<file path="src/rtl/ext_mem_responder_if.sv">
// Request/response bundle between a register block's external port and the
// memory responder. The master drives requests; the slave answers with acks.
interface ext_mem_responder_if #(
  parameter int ADDR_WIDTH = 5,
  parameter int DATA_WIDTH = 32
);
  logic                  req;
  logic                  req_is_wr;
  logic [ADDR_WIDTH-1:0] addr;
  logic [DATA_WIDTH-1:0] wr_data;
  logic [DATA_WIDTH-1:0] wr_biten;
  logic                  rd_ack;
  logic [DATA_WIDTH-1:0] rd_data;
  logic                  wr_ack;
  logic                  busy;
  logic [7:0]            drop_cnt;

  modport master (
    output req, req_is_wr, addr, wr_data, wr_biten,
    input  rd_ack, rd_data, wr_ack, busy, drop_cnt
  );

  modport slave (
    input  req, req_is_wr, addr, wr_data, wr_biten,
    output rd_ack, rd_data, wr_ack, busy, drop_cnt
  );
endinterface

</file>
<file path="src/rtl/ext_mem_responder.sv">
// Small word-addressed memory that answers register-block external requests
// after a fixed latency. One request is outstanding at a time; a request that
// arrives while waiting (and no ack is out that cycle) is dropped and counted.
module ext_mem_responder #(
  parameter int ADDR_WIDTH = 5,
  parameter int DATA_WIDTH = 32,
  parameter int LATENCY    = 2
) (
  input  logic               clk,
  input  logic               rst,
  ext_mem_responder_if.slave bus
);

  localparam int IDX_W = ADDR_WIDTH - 2;
  localparam int DEPTH = 2 ** IDX_W;
  localparam logic [3:0] LOAD_VAL = 4'(LATENCY - 1);

  if ((LATENCY < 1) || (LATENCY > 15)) begin : g_bad_latency
    $error("ext_mem_responder: LATENCY must be within 1..15");
  end
  if (DATA_WIDTH != 32) begin : g_bad_width
    $error("ext_mem_responder: only DATA_WIDTH of 32 is supported");
  end

  typedef enum logic [0:0] {
    IDLE = 1'b0,
    WAIT = 1'b1
  } state_t;

  state_t                state_r;
  state_t                state_nxt;
  logic [3:0]            cnt_r;
  logic [3:0]            cnt_nxt;
  logic                  cap_wr_r;
  logic [IDX_W-1:0]      cap_idx_r;
  logic [DATA_WIDTH-1:0] cap_data_r;
  logic [DATA_WIDTH-1:0] cap_biten_r;
  logic [DATA_WIDTH-1:0] mem_r [DEPTH];
  logic                  rd_ack_r;
  logic                  wr_ack_r;
  logic [DATA_WIDTH-1:0] rd_data_r;
  logic [7:0]            drop_cnt_r;

  logic                  ack_now_s;
  logic                  accept_s;
  logic                  drop_s;
  logic                  fire_s;
  logic                  eff_wr_s;
  logic [IDX_W-1:0]      eff_idx_s;
  logic [DATA_WIDTH-1:0] eff_data_s;
  logic [DATA_WIDTH-1:0] eff_biten_s;
  logic                  unused_addr_lsbs;

  // Byte-lane bits of the address do not select anything.
  assign unused_addr_lsbs = ^bus.addr[1:0];

  // A new request is taken when idle or in the cycle an ack is being shown.
  assign ack_now_s = rd_ack_r | wr_ack_r;
  assign accept_s  = bus.req & ((state_r == IDLE) | ack_now_s);
  assign drop_s    = bus.req & (state_r == WAIT) & ~ack_now_s;

  // Next state and countdown; the ack is shown while WAIT holds a zero count.
  always_comb begin
    state_nxt = state_r;
    cnt_nxt   = cnt_r;
    if (accept_s) begin
      state_nxt = WAIT;
      cnt_nxt   = LOAD_VAL;
    end else if (state_r == WAIT) begin
      if (cnt_r == 4'd0) begin
        state_nxt = IDLE;
        cnt_nxt   = 4'd0;
      end else begin
        state_nxt = WAIT;
        cnt_nxt   = cnt_r - 4'd1;
      end
    end else begin
      state_nxt = IDLE;
      cnt_nxt   = 4'd0;
    end
  end

  assign fire_s = (state_nxt == WAIT) && (cnt_nxt == 4'd0);

  // Transaction that completes on this edge: with a one-cycle latency it is
  // the request being accepted right now, otherwise the captured one.
  always_comb begin
    eff_wr_s    = cap_wr_r;
    eff_idx_s   = cap_idx_r;
    eff_data_s  = cap_data_r;
    eff_biten_s = cap_biten_r;
    if (accept_s) begin
      eff_wr_s    = bus.req_is_wr;
      eff_idx_s   = bus.addr[ADDR_WIDTH-1:2];
      eff_data_s  = bus.wr_data;
      eff_biten_s = bus.wr_biten;
    end else begin
      eff_wr_s    = cap_wr_r;
      eff_idx_s   = cap_idx_r;
      eff_data_s  = cap_data_r;
      eff_biten_s = cap_biten_r;
    end
  end

  // State and countdown registers.
  always_ff @(posedge clk or negedge rst) begin
    if (!rst) begin
      state_r <= IDLE;
      cnt_r   <= 4'd0;
    end else begin
      state_r <= state_nxt;
      cnt_r   <= cnt_nxt;
    end
  end

  // Capture the accepted request for the duration of the wait.
  always_ff @(posedge clk or negedge rst) begin
    if (!rst) begin
      cap_wr_r    <= 1'b0;
      cap_idx_r   <= {IDX_W{1'b0}};
      cap_data_r  <= {DATA_WIDTH{1'b0}};
      cap_biten_r <= {DATA_WIDTH{1'b0}};
    end else if (accept_s) begin
      cap_wr_r    <= bus.req_is_wr;
      cap_idx_r   <= bus.addr[ADDR_WIDTH-1:2];
      cap_data_r  <= bus.wr_data;
      cap_biten_r <= bus.wr_biten;
    end
  end

  // Registered ack pulses; read data is zero whenever no read ack is shown.
  always_ff @(posedge clk or negedge rst) begin
    if (!rst) begin
      rd_ack_r  <= 1'b0;
      wr_ack_r  <= 1'b0;
      rd_data_r <= {DATA_WIDTH{1'b0}};
    end else begin
      rd_ack_r  <= fire_s & ~eff_wr_s;
      wr_ack_r  <= fire_s & eff_wr_s;
      rd_data_r <= (fire_s & ~eff_wr_s) ? mem_r[eff_idx_s] : {DATA_WIDTH{1'b0}};
    end
  end

  // Storage; a write lands on the same edge that raises its ack.
  always_ff @(posedge clk or negedge rst) begin
    if (!rst) begin
      for (int i = 0; i < DEPTH; i++) begin
        mem_r[i] <= {DATA_WIDTH{1'b0}};
      end
    end else if (fire_s && eff_wr_s) begin
      mem_r[eff_idx_s] <= (mem_r[eff_idx_s] & ~eff_biten_s) | (eff_data_s & eff_biten_s);
    end
  end

  // Saturating count of requests ignored while waiting.
  always_ff @(posedge clk or negedge rst) begin
    if (!rst) begin
      drop_cnt_r <= 8'd0;
    end else if (drop_s && (drop_cnt_r != 8'hFF)) begin
      drop_cnt_r <= drop_cnt_r + 8'd1;
    end
  end

  assign bus.rd_ack   = rd_ack_r;
  assign bus.wr_ack   = wr_ack_r;
  assign bus.rd_data  = rd_data_r;
  assign bus.busy     = (state_r == WAIT);
  assign bus.drop_cnt = drop_cnt_r;

endmodule

</file>
<file path="src/flat_wrapper.sv">
// flat-port wrapper written by rule: the top's interface ports become plain ports
module ext_mem_responder_flat 
#(
  parameter int ADDR_WIDTH = 5,
  parameter int DATA_WIDTH = 32,
  parameter int LATENCY    = 2
)
  (clk, rst, bus_req, bus_req_is_wr, bus_addr, bus_wr_data, bus_wr_biten, bus_rd_ack, bus_rd_data, bus_wr_ack, bus_busy, bus_drop_cnt);
  ext_mem_responder_if #(.ADDR_WIDTH(ADDR_WIDTH), .DATA_WIDTH(DATA_WIDTH)) bus_i ();
  input  logic clk;
  input  logic rst;
  input wire logic [$bits(bus_i.req)-1:0] bus_req;
  input wire logic [$bits(bus_i.req_is_wr)-1:0] bus_req_is_wr;
  input wire logic [$bits(bus_i.addr)-1:0] bus_addr;
  input wire logic [$bits(bus_i.wr_data)-1:0] bus_wr_data;
  input wire logic [$bits(bus_i.wr_biten)-1:0] bus_wr_biten;
  output wire logic [$bits(bus_i.rd_ack)-1:0] bus_rd_ack;
  output wire logic [$bits(bus_i.rd_data)-1:0] bus_rd_data;
  output wire logic [$bits(bus_i.wr_ack)-1:0] bus_wr_ack;
  output wire logic [$bits(bus_i.busy)-1:0] bus_busy;
  output wire logic [$bits(bus_i.drop_cnt)-1:0] bus_drop_cnt;
  assign bus_i.req = bus_req;
  assign bus_i.req_is_wr = bus_req_is_wr;
  assign bus_i.addr = bus_addr;
  assign bus_i.wr_data = bus_wr_data;
  assign bus_i.wr_biten = bus_wr_biten;
  assign bus_rd_ack = bus_i.rd_ack;
  assign bus_rd_data = bus_i.rd_data;
  assign bus_wr_ack = bus_i.wr_ack;
  assign bus_busy = bus_i.busy;
  assign bus_drop_cnt = bus_i.drop_cnt;
  ext_mem_responder #(.ADDR_WIDTH(ADDR_WIDTH), .DATA_WIDTH(DATA_WIDTH), .LATENCY(LATENCY)) u_core (.clk(clk), .rst(rst), .bus(bus_i));
endmodule
</file>
<file path="config.mk">
export PLATFORM = ihp-sg13g2
export DESIGN_NAME = ext_mem_responder_flat
export DESIGN_NICKNAME = d
export VERILOG_FILES = /design/src/rtl/ext_mem_responder_if.sv /design/src/rtl/ext_mem_responder.sv /design/src/flat_wrapper.sv
export SDC_FILE = /design/constraint.sdc
export NUM_CORES = 1
export LEC_CHECK = 0
export BUFFER_PORTS_ARGS = -buffer_cell sg13g2_buf_2
export CORE_MARGIN = 18
export CORE_UTILIZATION = 30
export CTS_CLUSTER_DIAMETER = 150
export DETAILED_ROUTE_END_ITERATION = 8
export PLACE_DENSITY_LB_ADDON = 0.12
export SLEW_MARGIN = 40
export SYNTH_ARGS = -nofsm -noshare
export SYNTH_HDL_FRONTEND = slang
export SYNTH_SLANG_ARGS = --single-unit
export TNS_END_PERCENT = 30
</file>
<file path="constraint.sdc">
create_clock -name clk -period 1.9 [get_ports clk]
set_clock_uncertainty 0.2 [all_clocks]
set_input_delay 0.19 -clock clk [delete_from_list [all_inputs] [get_ports clk]]
set_output_delay 0.19 -clock clk [all_outputs]
set_load 0.005 [all_outputs]
</file>
## Word level (Yosys, flattened, before mapping)

Cells that the tools add are included.

| storage, ports and cells | value |
|---|---|
| register bits | 371 |
| word-level logic and storage cells | 61 |
| output and inout bits | 43 |
| input bits | 73 |

| operators by class | value |
|---|---|
| multiplexer cells | 17 |
| bitwise logic cells | 15 |
| order comparisons | 2 |
| add/subtract/negate cells | 2 |
| equal/unequal tests | 1 |
| reductions and logical operators | 6 |

Operators with widths:

| operator | number |
|---|---|
| $bwmux W256 | 1 |
| $mux W32 | 6 |
| $bmux W32 S3 | 1 |
| $demux W32 S3 | 1 |
| $and A32 B32 Y32 | 2 |
| $not A32 Y32 | 1 |
| $or A32 B32 Y32 | 1 |
| $mux W4 | 3 |
| $add A8 B1 Y8 const B | 1 |
| $logic_not A4 Y1 | 2 |
| $ne A8 B8 Y1 const B | 1 |
| $and A1 B1 Y1 | 5 |
| $ge A4 B4 Y1 const B | 1 |
| $logic_and A1 B1 Y1 | 4 |
| $lt A4 B1 Y1 const B | 1 |
| $mux W1 | 4 |
| $not A3 Y4 | 1 |
| $sub A4 B1 Y4 const B | 1 |
| $mux W3 | 1 |
| $not A1 Y1 | 3 |
| $or A1 B1 Y1 | 2 |

## Depth between registers and ports, before layout

Gate-level depths: netlist (run 1).

| depth | value |
|---|---|
| depth in word-level cells | 11 |
| mapped depth | 13 |
| gate-level depth less buffers | 8 |

## Least setup slack after synthesis (run 1)

Ideal clock, no wire load.

| timing path | value |
|---|---|
| path type | register -> register |
| start point | register u_core.wr_ack_r, in the netlist u_core.bus.wr_ack |
| end point | register u_core.mem_r[104] (netlist bit) |
| clock period less this slack | 1.802 ns |
| arrival | 1.478 ns |
| data required time | 1.576 ns |
| library setup time | 0.124 ns |
| buffers on the path | 5 |
| slack | 0.098 ns |
| stages on the path, launching flop included | 13 |
| cell sequence | dfrbpq_1 > or2_1 > buf_2 > o21ai_1 > buf_4 > buf_16 > mux2_2 > buf_8 > a22oi_1 > nand4_1 > o21ai_1 > buf_4 > o21ai_1 |

| on the way | value |
|---|---|
| word-level cells in the longest chain between the ends | 11 |
| elaborated cells between the ends (all ways) | 26 |
| classes of those cells | 2 x order compare; 12 x mux; 8 x bitwise; 4 x reduce/logical |

Ends and longest elaborated chain:

| item | RTL line | text |
|---|---|---|
| start: declaration | ext_mem_responder.sv:40 | `logic wr_ack_r;` |
| start signal: assignment | ext_mem_responder.sv:139 | `wr_ack_r <= fire_s & eff_wr_s;` |
| $or A1 B1 Y1 * | ext_mem_responder.sv:58 | `assign ack_now_s = rd_ack_r \| wr_ack_r;` |
| $or A1 B1 Y1 * | ext_mem_responder.sv:59 | `assign accept_s = bus.req & ((state_r == IDLE) \| ack_now_s);` |
| $and A1 B1 Y1 * | ext_mem_responder.sv:59 |  |
| $mux W3 | - |  |
| $not A3 Y4 | ext_mem_responder.sv:151 | `mem_r[eff_idx_s] <= (mem_r[eff_idx_s] & ~eff_biten_s) \| (eff_data_s & eff_biten_s);` |
| $bmux W32 S3 | ext_mem_responder.sv:151 |  |
| $mux W32 (not written as such) (2 in a row) | ext_mem_responder.sv:151 |  |
| $and A32 B32 Y32 | ext_mem_responder.sv:151 |  |
| $or A32 B32 Y32 | ext_mem_responder.sv:151 |  |
| $bwmux W256 | ext_mem_responder.sv:151 |  |
| end signal: indexed assignment | ext_mem_responder.sv:148 | `mem_r[i] <= {DATA_WIDTH{1'b0}};` |
| end signal: indexed assignment | ext_mem_responder.sv:151 |  |
| end: declaration | ext_mem_responder.sv:38 | `logic [DATA_WIDTH-1:0] mem_r [DEPTH];` |

Every way passes the cells marked *; elsewhere a longest branch is shown, timed or not. The select of a mux whose other input is x is not followed.
A chain may end at the register's enable or synchronous reset.

## Final worst setup path (run 1)

| timing path | value |
|---|---|
| start point | register u_core.wr_ack_r, in the netlist u_core.bus.wr_ack |
| end point | register u_core.mem_r[2] (netlist bit) |

Same word-level chain as after synthesis.

==> Flow_metrics.wiki, run 1 <==
{| class="wikitable"
! Metric !! Value
|-
| DRC viols || 0
|-
| # setup viols final || 205
|-
| Net switching power figure || 0.00800 W
|-
| CORE AREA || 106000 um^2
|-
| Combined area of all synthesized cells || 32100 um^2
|-
| Share of final-layout standard cells stronger than drive strength 1 || 0.206
|-
| Number of instances in the synthesized netlist || 1781
|-
| N_diodes || 0
|-
| Unrepaired setup endpoints after global routing || yes
|-
| Number of library cell types mapped by synthesis || 35
|-
| Predominant post-synthesis flop cell || dfrbpq_1
|-
| Synth Register Bits || 371
|-
| Overall die height || 363 um
|-
| Final hold vios || 0
|-
| Tcrit/Tclk final || 1.08
|-
| Net Count, Synth || 1854
|-
| Cell at the root of the clock tree || buf_16
|-
| Status || finished, violations left
|-
| Maximum achievable frequency || 487 MHz
|-
| TritonRoute pass-1 iters || 4
|-
| Max-cap viol count || 0
|-
| Violations in the final reports || negative setup slack
|-
| Overall Power || 0.0317 W
|-
| Classification of the worst setup path || reg -> reg
|-
| Sequential-to-total area share from yosys stat || 0.567
|-
| Congestion Overflow GR || 0
|-
| Pins over their fanout limit || 0
|-
| Max-slew violations || 0
|-
| Cells taking the most area after synthesis || dfrbpq_1 57%, o21ai_1 9.4%, nand2_1 6.4%
|-
| Global routing usage summed across all routing layers || 0.0742
|-
| Detail-routed via count per cell || 6.16
|-
| Worst EP arrival || 2.02 ns
|-
| Instance count after placement with tap cells included || 2169
|-
| Max FO, Critical Path || 8
|-
| Clock Pin Slew Worst Setup and Hold Paths || 0.03 ns
|-
| Port bufs || 113
|-
| Share of total power in the clock network || 0.216
|-
| CP startpoint kind || flop
|-
| Fin Hold WS || 0.0798 ns
|-
| Routed length on Metal2 || 37200 um
|-
| Metal4 WL post-DR || 1070 um
|-
| Post-synth top area share || 0.567
|-
| Leakage || 4350 nW
|-
| Number of rows created at floorplan || 86
|-
| Count of inserted tapcells || 0
|-
| Detail Placement HPWL || 57100 um
|-
| Crit path time final || 2.05 ns
|-
| Initial core utilization || 0.302
|-
| Total number of yosys warnings || 1
|-
| Category of the worst setup path capture point || flop
|-
| Cell internal power dissipation || 0.0237 W
|-
| Routed length on Metal3 || 37200 um
|-
| Final Non-Filler Cells || 2332
|-
| Syn Area/Cell || 18.0 um^2
|-
| Final net count || 2405
|-
| CTS H-Tree Depth || 3
|-
| PwrDens || 765 nW/um^2
|-
| Maximum number of pins on one net before global-route repair || 9
|-
| Worst-skew pair later-pin latency || 0.30 ns
|-
| Die outline area || 132000 um^2
|-
| I/O pins || 116
|-
| CTS tree || done
|-
| Via count || 14.4k
|-
| Routed WL || 75500 um
|-
| Number of global-route vias before repair || 15.2k
|-
| TritonCTS buffer count || 56
|-
| Gp weighted congestion || 0.476
|-
| Worst Path Required || 1.86 ns
|-
| Worst IR drop on VDD || 12.9 mV
|-
| Relative contribution of combinational cells to total power || 0.296
|-
| Avg WL per Cell || 32.4 um
|-
| Max-slew headroom at the worst pin || 0.896
|-
| Initial antenna violation count || 0
|-
| Initial detailed-routing violation count || 534
|-
| Width of the die || 363 um
|-
| Sequential Power Share || 0.488
|-
| Pin slew with the least headroom to its limit || 0.260 ns
|-
| Post-DRT Antenna Nets || 0
|-
| Net Sw Frac || 0.253
|-
| Wire length of the first global-routing pass || 112000 um
|-
| Clock Sink Count || 371
|-
| Worst min-delay path class || reg -> reg
|-
| Number of buffers on the longest clock path || 3
|-
| Cell type with the largest total area after synthesis || dfrbpq_1
|-
| Smallest setup slack after layout || -0.155 ns
|-
| Synthesis-to-layout area growth || 29.1%
|}
state kept, by name, indices dropped and copies added, names as in the netlist:
name and cells:
u_core.bus.busy 1, u_core.bus.rd_data 32, u_core.mem_r 256, u_core.cnt_r 4, u_core.bus.drop_cnt 8, u_core.cap_biten_r 32, u_core.cap_idx_r 3, u_core.cap_wr_r 1
u_core.bus.wr_ack 1, u_core.bus.rd_ack 1, u_core.cap_data_r 32
stage by stage:
| step | cell area [um^2] | TNS, ns | util | setup slack, ns |
|---|---|---|---|---|
| finish | 41400 | -17.06 | 0.390 | -0.155 |
| global route | 41400 | -50.55 | 0.390 | -0.286 |
| CTS | 41000 | -21.78 | 0.386 | -0.154 |
| detailed placement | 36900 | -31.14 | 0.348 | -0.231 |
| global placement | 36900 | -31.66 | 0.348 | -0.245 |
| floorplan | 32100 | 0 | - | 0.0981 |
cell families (layout without fill, tap and decap cells):
logic type / count (synthesis) / in the layout / share of synthesized area
buffers and inverters: 229 / 780 / 0.0707
DFF: 371 / 371 / 0.567
AOI/OAI and AO/OA: 504 / 504 / 0.149
and+or+nand+nor: 568 / 568 / 0.152
xor gates and xnor gates: 6 / 6 / 0.00272
muxes: 103 / 103 / 0.0583
path summary, 6_finish.rpt:
path,startpoint,endpoint,slack (ns),depth (start not counted)
max,u_core.bus.wr_ack$_DFF_PN0_,u_core.mem_r[2]$_DFFE_PN0P_,-0.15,12
min,u_core.mem_r[80]$_DFFE_PN0P_,u_core.mem_r[80]$_DFFE_PN0P_,0.08,2
max reg2reg,u_core.bus.wr_ack$_DFF_PN0_,u_core.mem_r[2]$_DFFE_PN0P_,-0.15,12
min reg2reg,u_core.mem_r[80]$_DFFE_PN0P_,u_core.mem_r[80]$_DFFE_PN0P_,0.08,2
max in group asynchronous,rst,u_core.cap_biten_r[18]$_DFF_PN0_,0.85,4
min in group asynchronous,rst,u_core.mem_r[170]$_DFFE_PN0P_,0.10,2
metal layers:
metal	global-route usage	vias to the layer above	part of all wire
Metal5	0	-	0
Metal4	0.000289	0	0.014
Metal3	0.133	155	0.49
Metal2	0.166	6686	0.49
Metal1	-	7514	-
area by class of cell:
type                            instances  area [um^2]
Fill cell                            6594        64700
Sequential cell                       371        18200
Multi-Input combinational cell       1181        11700
Timing Repair Buffer                  666         8550
Clock buffer                           58         2630
Inverter                               56          323
synthesized netlist by cell type, types with 12 or more instances:
library cell and instances:
nand3b_1 13, nand4_1 27, and3_1 54, buf_2 85, nor2_1 37, buf_4 55, dfrbpq_1 371, nand2_1 282
a21o_1 12, a22oi_1 57, nand3_1 27, and2_1 51, inv_1 52, mux2_1 102, nand2b_1 38, nor2b_1 19
buf_1 26, a21oi_1 88, o21ai_1 334
power by group through the flow:
stage                     clock (W)  combinational (W)  sequential (W)
after CTS                   0.00694            0.00922          0.0155
final                       0.00685            0.00937          0.0154
after global placement            0            0.00879          0.0155
after floorplan                   0            0.00498          0.0152
after global routing        0.00724             0.0103          0.0157
after detailed placement          0            0.00887          0.0155
cells in the final DEF (no fill, tap or decap), types with 35 or more instances in the layout:
cell type,n
nand2b_1,38
buf_8,121
a21oi_1,83
dlygate4sd3_1,64
inv_1,52
buf_1,222
a22oi_1,57
buf_16,67
dfrbpq_1,370
nor2_1,35
and2_1,50
o21ai_1,334
and3_1,54
nand2_1,279
buf_4,67
buf_2,183
mux2_1,91
critical path, cell delays in order, from the launching register on:
cell and delay [ns]:
dfrbpq_1 0.17, or2_1 0.12, o21ai_1 0.13, buf_8 0.13
buf_8 0.08, mux2_2 0.22, buf_8 0.11, a22oi_1 0.09
nand4_1 0.20, buf_2 0.13, o21ai_1 0.14, buf_8 0.13
o21ai_1 0.06
repair_timing:
| item | in CTS | in global routing |
|---|---|---|
| setup buffers | 25 | 17 |
| pin swaps | 104 | 72 |
| resized for setup | 43 | 39 |
| hold buffers | 63 | 1 |
| endpoints found under the hold margin | 64 | 1 |
| endpoints found under the setup margin | 248 | 283 |
(Power assumes the default switching activity.)
==> inputs of run 2 (changes only) <==
--- a/config.mk
+++ b/config.mk
@@ -10,7 +10,8 @@
 export CORE_UTILIZATION = 30
 export CTS_CLUSTER_DIAMETER = 150
 export DETAILED_ROUTE_END_ITERATION = 8
-export PLACE_DENSITY_LB_ADDON = 0.12
+export PLACE_DENSITY = 0.52
+export SKIP_LAST_GASP = 1
 export SLEW_MARGIN = 40
 export SYNTH_ARGS = -nofsm -noshare
 export SYNTH_HDL_FRONTEND = slang
==> run 2 against run 1 <==
Combinational power fell by 5.7%. Setup slack got worse by 0.11 ns. The flow still finishes with violations (negative setup slack). Fmax fell by 5.1%. Count of clock-buffer cells in the layout fell by 1. Sequential power barely moved. Critical path type unchanged. Wire length fell by 4.5%.
==> Flow_metrics.wiki, run 2 (synthesized netlist as in run 1, its figures left out) <==
{| class="wikitable"
! Metric !! Value
|-
| Unrepaired setup endpoints after global routing || yes (unchanged)
|-
| CORE AREA || 106000 um^2 (unchanged)
|-
| Count of inserted tapcells || 0 (unchanged)
|-
| Worst slack at placement || -0.451 ns (was -0.231 ns)
|-
| Status || finished, violations left (unchanged)
|-
| Routed length on Metal3 || 34900 um (was 37200 um)
|-
| Leakage || 4390 nW (was 4350 nW)
|-
| PwrDens || 760 nW/um^2 (was 765 nW/um^2)
|-
| N_diodes || 0 (unchanged)
|-
| Number of buffers on the longest clock path || 3 (unchanged)
|-
| Smallest setup slack after layout || -0.266 ns (was -0.155 ns)
|-
| Worst Path Required || 1.86 ns (about the same)
|-
| Overall die height || 363 um (unchanged)
|-
| Final hold vios || 0 (unchanged)
|-
| Most frequent cells in the layout || 371 x dfrbpq_1, 334 x o21ai_1, 282 x nand2_1 (was 370 x dfrbpq_1, 334 x o21ai_1, 279 x nand2_1)
|-
| Leading cell type in the layout, fill and taps excluded || dfrbpq_1 (unchanged)
|-
| Tcrit/Tclk final || 1.14 (was 1.08)
|-
| Worst EP arrival || 2.13 ns (was 2.02 ns)
|-
| Maximum achievable frequency || 462 MHz (was 487 MHz)
|-
| Synthesis-to-layout area growth || 27.2% (was 29.1%)
|-
| Detail-routed via count per cell || 6.28 (was 6.16)
|-
| Clock Pin Slew Worst Setup and Hold Paths || 0.03 ns (about the same)
|-
| Initial antenna violation count || 0 (unchanged)
|-
| Crit path time final || 2.17 ns (was 2.05 ns)
|-
| Share of final-layout standard cells stronger than drive strength 1 || 0.192 (was 0.206)
|-
| # setup viols final || 250 (was 205)
|-
| Length in cells of the worst reg-to-reg path || 13 (was 12)
|-
| TritonCTS buffer count || 56 (unchanged)
|-
| Fin Setup TNS || -37.51 ns (was -17.06 ns)
|-
| Worst min-delay path class || reg -> reg (unchanged)
|-
| CTS H-Tree Depth || 3 (unchanged)
|-
| Pin slew with the least headroom to its limit || 0.286 ns (was 0.260 ns)
|-
| Routed WL || 72100 um (was 75500 um)
|-
| TritonRoute pass-1 iters || 4 (unchanged)
|-
| Die outline area || 132000 um^2 (unchanged)
|-
| CP startpoint kind || flop (unchanged)
|-
| Routed length on Metal2 || 35900 um (was 37200 um)
|-
| Metal4 WL post-DR || 1250 um (was 1070 um)
|-
| Category of the worst setup path capture point || flop (unchanged)
|-
| Avg WL per Cell || 31.4 um (was 32.4 um)
|-
| Pins over their fanout limit || 0 (unchanged)
|-
| Initial detailed-routing violation count || 681 (was 534)
|-
| Via count || 14.4k (about the same)
|-
| Initial core utilization || 0.302 (unchanged)
|-
| Cell at the root of the clock tree || buf_16 (unchanged)
|-
| DRC viols || 0 (unchanged)
|-
| Detail Placement HPWL || 54300 um (was 57100 um)
|-
| Worst IR drop on VDD || 11.7 mV (was 12.9 mV)
|-
| Max-cap viol count || 0 (unchanged)
|-
| Port bufs || 113 (unchanged)
|-
| Max-slew violations || 0 (unchanged)
|-
| I/O pins || 116 (unchanged)
|-
| Register with the highest flop count || u_core.mem_r (unchanged)
|-
| Global routing usage summed across all routing layers || 0.0707 (was 0.0742)
|-
| Number of global-route vias before repair || 15.2k (about the same)
|-
| Number of rows created at floorplan || 86 (unchanged)
|-
| Worst-skew pair later-pin latency || 0.30 ns (about the same)
|-
| Max-slew headroom at the worst pin || 0.886 (was 0.896)
|-
| Endpoint of the lowest-slack register-to-register path || u_core.mem_r[150]$_DFFE_PN0P_ (was u_core.mem_r[2]$_DFFE_PN0P_)
|-
| Congestion Overflow GR || 0 (unchanged)
|-
| Violations in the final reports || negative setup slack (unchanged)
|-
| Width of the die || 363 um (unchanged)
|-
| Number of stages on the worst hold path || 2 (unchanged)
|-
| CTS tree || done (unchanged)
|-
| Classification of the worst setup path || reg -> reg (unchanged)
|-
| Worst-case register-to-register setup slack || -0.27 ns (was -0.15 ns)
|-
| Post-DRT Antenna Nets || 0 (unchanged)
|-
| Reg2Reg Launch Point || u_core.bus.rd_ack$_DFF_PN0_ (was u_core.bus.wr_ack$_DFF_PN0_)
|-
| Wire length of the first global-routing pass || 109000 um (was 112000 um)
|-
| Gp weighted congestion || 0.486 (was 0.476)
|-
| Number of flip-flops in the largest register || 256 (unchanged)
|-
| Maximum number of pins on one net before global-route repair || 9 (unchanged)
|-
| Clock Sink Count || 371 (unchanged)
|-
| Final net count || 2365 (was 2405)
|-
| Worst min-delay path endpoint || u_core.mem_r[70]$_DFFE_PN0P_ (was u_core.mem_r[80]$_DFFE_PN0P_)
|-
| Max FO, Critical Path || 8 (unchanged)
|-
| Hold path startpoint || u_core.mem_r[70]$_DFFE_PN0P_ (was u_core.mem_r[80]$_DFFE_PN0P_)
|}
run 2: cell count changes in the layout (fill, tap and decap cells not counted), sizes merged:
cell         delta
dlygate4sd3     +2
inv             +3
buf            -43
run 2: worst max-delay path: stages (launching register included):
cell and delay [ns]:
dfrbpq_1 0.17, or2_1 0.13, o21ai_1 0.09, buf_2 0.11, buf_8 0.09, buf_8 0.07, mux2_2 0.20, buf_8 0.10
a22oi_1 0.09, nand4_1 0.29, buf_4 0.15, o21ai_1 0.13, buf_8 0.13, o21ai_1 0.06
run 2: cell type report:
| type | count | area (um^2) |
|---|---|---|
| fillers | 6576 | 65300 |
| multi-input cells | 1181 | 11600 |
| repair buffers | 626 | 8040 |
| clock buffers | 57 | 2590 |
| clock inverters | 3 | 20.0 |
| inverters | 56 | 323 |
| flip-flops and latches | 371 | 18200 |
run 2: layer usage:
layer   global-route usage  vias to the layer above  part of all wire
Metal5                   0                        -                 0
Metal4            0.000449                        0             0.017
Metal3               0.124                      191              0.48
Metal2               0.162                     6800              0.50
Metal1                   -                     7412                 -
run 2: stage by stage:
step	std cells	area (um^2)	power (W)	hold slack [ns]	util
floorplan	1781	32100	0.0202	0.0616	-
detailed placement	2142	36600	0.0240	0.0745	0.345
global placement	2142	36600	0.0239	0.0713	0.345
CTS	2282	40600	0.0311	-0.110	0.382
global route	2294	40800	0.0325	0.0219	0.384
finish	2294	40800	0.0310	0.0787	0.384
run 2: where the power goes:
| part | switching (W) | total [W] | internal [W] |
|---|---|---|---|
| combinational | 0.00456 | 0.00884 | 0.00428 |
| sequential | 0.000891 | 0.0154 | 0.0146 |
| clock | 0.00236 | 0.00673 | 0.00437 |
run 2: how the worst max path moves through the flow:
stage	cells past startpoint	startpoint	to	slack, ns
2_1_floorplan	12	u_core.bus.wr_ack$_DFF_PN0_	u_core.mem_r[104]$_DFFE_PN0P_	0.1
3_3_place_gp	11	u_core.bus.wr_ack$_DFF_PN0_	u_core.mem_r[209]$_DFFE_PN0P_	-0.54
3_5_place_dp	11	u_core.bus.wr_ack$_DFF_PN0_	u_core.mem_r[209]$_DFFE_PN0P_	-0.45
4_1_cts	13	u_core.bus.rd_ack$_DFF_PN0_	u_core.mem_r[226]$_DFFE_PN0P_	-0.27
5_1_grt	13	u_core.bus.wr_ack$_DFF_PN0_	u_core.mem_r[162]$_DFFE_PN0P_	-0.47
6_report	13	u_core.bus.rd_ack$_DFF_PN0_	u_core.mem_r[150]$_DFFE_PN0P_	-0.27
run 2: repair_timing:
action                     CTS  global route
hold buffers                64             2
hold endpoints to repair    65             4
pin swaps                   36            56
setup buffers               16            12
resized for setup           23            13
setup endpoints to repair  278           288
==> inputs of run 3 (changes only) <==
--- a/config.mk
+++ b/config.mk
@@ -5,7 +5,7 @@
 export SDC_FILE = /design/constraint.sdc
 export NUM_CORES = 1
 export LEC_CHECK = 0
-export BUFFER_PORTS_ARGS = -buffer_cell sg13g2_buf_2
+export BUFFER_PORTS_ARGS = -buffer_cell sg13g2_buf_4
 export CORE_MARGIN = 18
 export CORE_UTILIZATION = 30
 export CTS_CLUSTER_DIAMETER = 150
==> run 3 against run 2 <==
The run still ends with negative setup slack unresolved. Sequential share of layout area down 1.0 points. First-iteration DRC count down 8.8%. Critical path depth down 1. Clock power about the same. Sequential power about the same. Count of clock-buffer cells in the layout unchanged. Die area unchanged.
==> Flow_metrics.wiki, run 3 (synthesized netlist as in run 1, its figures left out) <==
{| class="wikitable"
! Metric !! Value
|-
| Maximum number of pins on one net before global-route repair || 9 (unchanged)
|-
| Tcrit/Tclk final || 1.12 (was 1.14)
|-
| Die outline area || 132000 um^2 (unchanged)
|-
| Finished layout cell area || 41700 um^2 (was 40800 um^2)
|-
| Detail Placement HPWL || 54300 um (about the same)
|-
| DRC viols || 0 (unchanged)
|-
| Gp weighted congestion || 0.492 (was 0.486)
|-
| TritonCTS buffer count || 56 (unchanged)
|-
| Global routing usage summed across all routing layers || 0.0705 (was 0.0707)
|-
| Pin slew with the least headroom to its limit || 0.258 ns (was 0.286 ns)
|-
| Final net count || 2410 (was 2365)
|-
| Maximum achievable frequency || 470 MHz (was 462 MHz)
|-
| Category of the worst setup path capture point || flop (unchanged)
|-
| Final hold vios || 0 (unchanged)
|-
| Port bufs || 113 (unchanged)
|-
| Critical Path Most Common Cell || o21ai_1 (was buf_8)
|-
| CP startpoint kind || flop (unchanged)
|-
| Initial core utilization || 0.302 (unchanged)
|-
| # setup viols final || 257 (was 250)
|-
| Longest individual stage delay on the worst path || 0.21 ns (was 0.29 ns)
|-
| CTS H-Tree Depth || 3 (unchanged)
|-
| Width of the die || 363 um (unchanged)
|-
| Violations in the final reports || negative setup slack (unchanged)
|-
| Share of final-layout standard cells stronger than drive strength 1 || 0.195 (was 0.192)
|-
| Clock Pin Slew Worst Setup and Hold Paths || 0.03 ns (about the same)
|-
| Wire length of the first global-routing pass || 109000 um (about the same)
|-
| Critical-path top delay cell || mux2_2 (was nand4_1)
|-
| Routed WL || 71800 um (was 72100 um)
|-
| Overall die height || 363 um (unchanged)
|-
| Number of rows created at floorplan || 86 (unchanged)
|-
| Number of flip-flops in the largest register || 256 (unchanged)
|-
| I/O pins || 116 (unchanged)
|-
| Smallest setup slack after layout || -0.229 ns (was -0.266 ns)
|-
| Register with the highest flop count || u_core.mem_r (unchanged)
|-
| Leakage || 4350 nW (was 4390 nW)
|-
| N_diodes || 0 (unchanged)
|-
| DP Area || 37300 um^2 (was 36600 um^2)
|-
| Worst IR drop on VDD || 11.4 mV (was 11.7 mV)
|-
| CTS tree || done (unchanged)
|-
| Worst min-delay path class || reg -> reg (unchanged)
|-
| PwrDens || 750 nW/um^2 (was 760 nW/um^2)
|-
| Max-cap viol count || 0 (unchanged)
|-
| Worst EP arrival || 2.09 ns (was 2.13 ns)
|-
| Unrepaired setup endpoints after global routing || yes (unchanged)
|-
| Max-slew headroom at the worst pin || 0.897 (was 0.886)
|-
| Synthesis-to-layout area growth || 30.1% (was 27.2%)
|-
| TritonRoute pass-1 iters || 4 (unchanged)
|-
| Final Non-Filler Cells || 2338 (was 2294)
|-
| Crit path cell chain || or2_1 > o21ai_1 > buf_8 > buf_16 > mux2_2 > buf_8 > buf_2 > a22oi_1 > nand4_1 > o21ai_1 > buf_4 > o21ai_1 (was or2_1 > o21ai_1 > buf_2 > buf_8 > buf_8 > mux2_2 > buf_8 > a22oi_1 > nand4_1 > buf_4 > o21ai_1 > buf_8 > o21ai_1)
|-
| Top delay family on crit path || buffers and inverters (unchanged)
|-
| Classification of the worst setup path || reg -> reg (unchanged)
|-
| Leading cell type in the layout, fill and taps excluded || dfrbpq_1 (unchanged)
|-
| Number of buffers on the longest clock path || 3 (unchanged)
|-
| Most frequent cells in the layout || 370 x dfrbpq_1, 334 x o21ai_1, 282 x nand2_1 (was 371 x dfrbpq_1, 334 x o21ai_1, 282 x nand2_1)
|-
| Worst-skew pair later-pin latency || 0.29 ns (was 0.30 ns)
|-
| Worst Path Required || 1.86 ns (about the same)
|-
| Worst slack at placement || -0.271 ns (was -0.451 ns)
|-
| Number of buffer and inverter instances along the worst setup path || 5 (was 6)
|-
| Via count || 14.4k (about the same)
|-
| Max-slew violations || 0 (unchanged)
|-
| Max FO, Critical Path || 8 (unchanged)
|-
| Post-DRT Antenna Nets || 0 (unchanged)
|-
| Count of inserted tapcells || 0 (unchanged)
|-
| Instance count after placement with tap cells included || 2169 (was 2142)
|-
| Initial detailed-routing violation count || 621 (was 681)
|-
| Initial antenna violation count || 0 (unchanged)
|-
| Congestion Overflow GR || 0 (unchanged)
|-
| Fin Hold WS || 0.0798 ns (was 0.0787 ns)
|-
| Detail-routed via count per cell || 6.16 (was 6.28)
|-
| Avg WL per Cell || 30.7 um (was 31.4 um)
|-
| Status || finished, violations left (unchanged)
|-
| Crit path time final || 2.13 ns (was 2.17 ns)
|-
| Clock Sink Count || 371 (unchanged)
|-
| CORE AREA || 106000 um^2 (unchanged)
|-
| Cell at the root of the clock tree || buf_16 (unchanged)
|-
| Number of global-route vias before repair || 15.4k (was 15.2k)
|-
| Pins over their fanout limit || 0 (unchanged)
|}
[run 3: final timing paths]
check / startpoint / cells after the start / slack (ns) / end
min in group asynchronous: rst / 3 / 0.42 / u_core.cap_idx_r[0]$_DFF_PN0_
setup reg to reg: u_core.bus.rd_ack$_DFF_PN0_ / 12 / -0.23 / u_core.mem_r[247]$_DFFE_PN0P_
max in group asynchronous: rst / 5 / 0.47 / u_core.cap_biten_r[7]$_DFF_PN0_
hold / removal: u_core.mem_r[243]$_DFFE_PN0P_ / 2 / 0.08 / u_core.mem_r[243]$_DFFE_PN0P_
setup / recovery: u_core.bus.rd_ack$_DFF_PN0_ / 12 / -0.23 / u_core.mem_r[247]$_DFFE_PN0P_
hold reg to reg: u_core.mem_r[243]$_DFFE_PN0P_ / 2 / 0.08 / u_core.mem_r[243]$_DFFE_PN0P_
[run 3: stage by stage]
step	power (W)	setup TNS, ns	utilization
finish	0.0313	-34.12	0.393
global placement	0.0239	-28.63	0.351
floorplan	0.0202	0	-
CTS	0.0312	-38.76	0.390
detailed placement	0.0241	-33.73	0.351
global route	0.0328	-68.59	0.393
[run 3: repair_timing]
action                                 CTS  global route
pin swaps                               72            61
setup endpoints to repair              258           286
setup buffers                           33            17
gates resized for setup                 33            41
endpoints found under the hold margin   67             0
hold buffers                            66             0
[run 3: power by group]
group	internal, W	switching (W)	total (W)
clock network	0.00437	0.00237	0.00674
logic	0.00449	0.00461	0.00910
registers	0.0146	0.000897	0.0154
[run 3: final cells by class]
type                    instances  area (um^2)
fillers                      6523        64400
repair buffers                671         8940
inverters                      56          323
flip-flops and latches        371        18200
clock buffers                  57         2590
clock inverters                 2         16.3
multi-input cells            1181        11700
[run 3: worst register-to-register path: cells and delay by family, from the launching register on]
family / cells / stage delay, ns
buf+inv: 5 / 0.60
simple gates: 2 / 0.31
mux: 1 / 0.22
flops: 1 / 0.18
compound gates: 4 / 0.50
[run 3: routing by layer]
metal	up-vias	global-route usage	routed length [um]
Metal1	7521	-	-
Metal5	-	0	2
Metal4	2	0.000481	967
Metal3	177	0.125	35300
Metal2	6699	0.160	35600
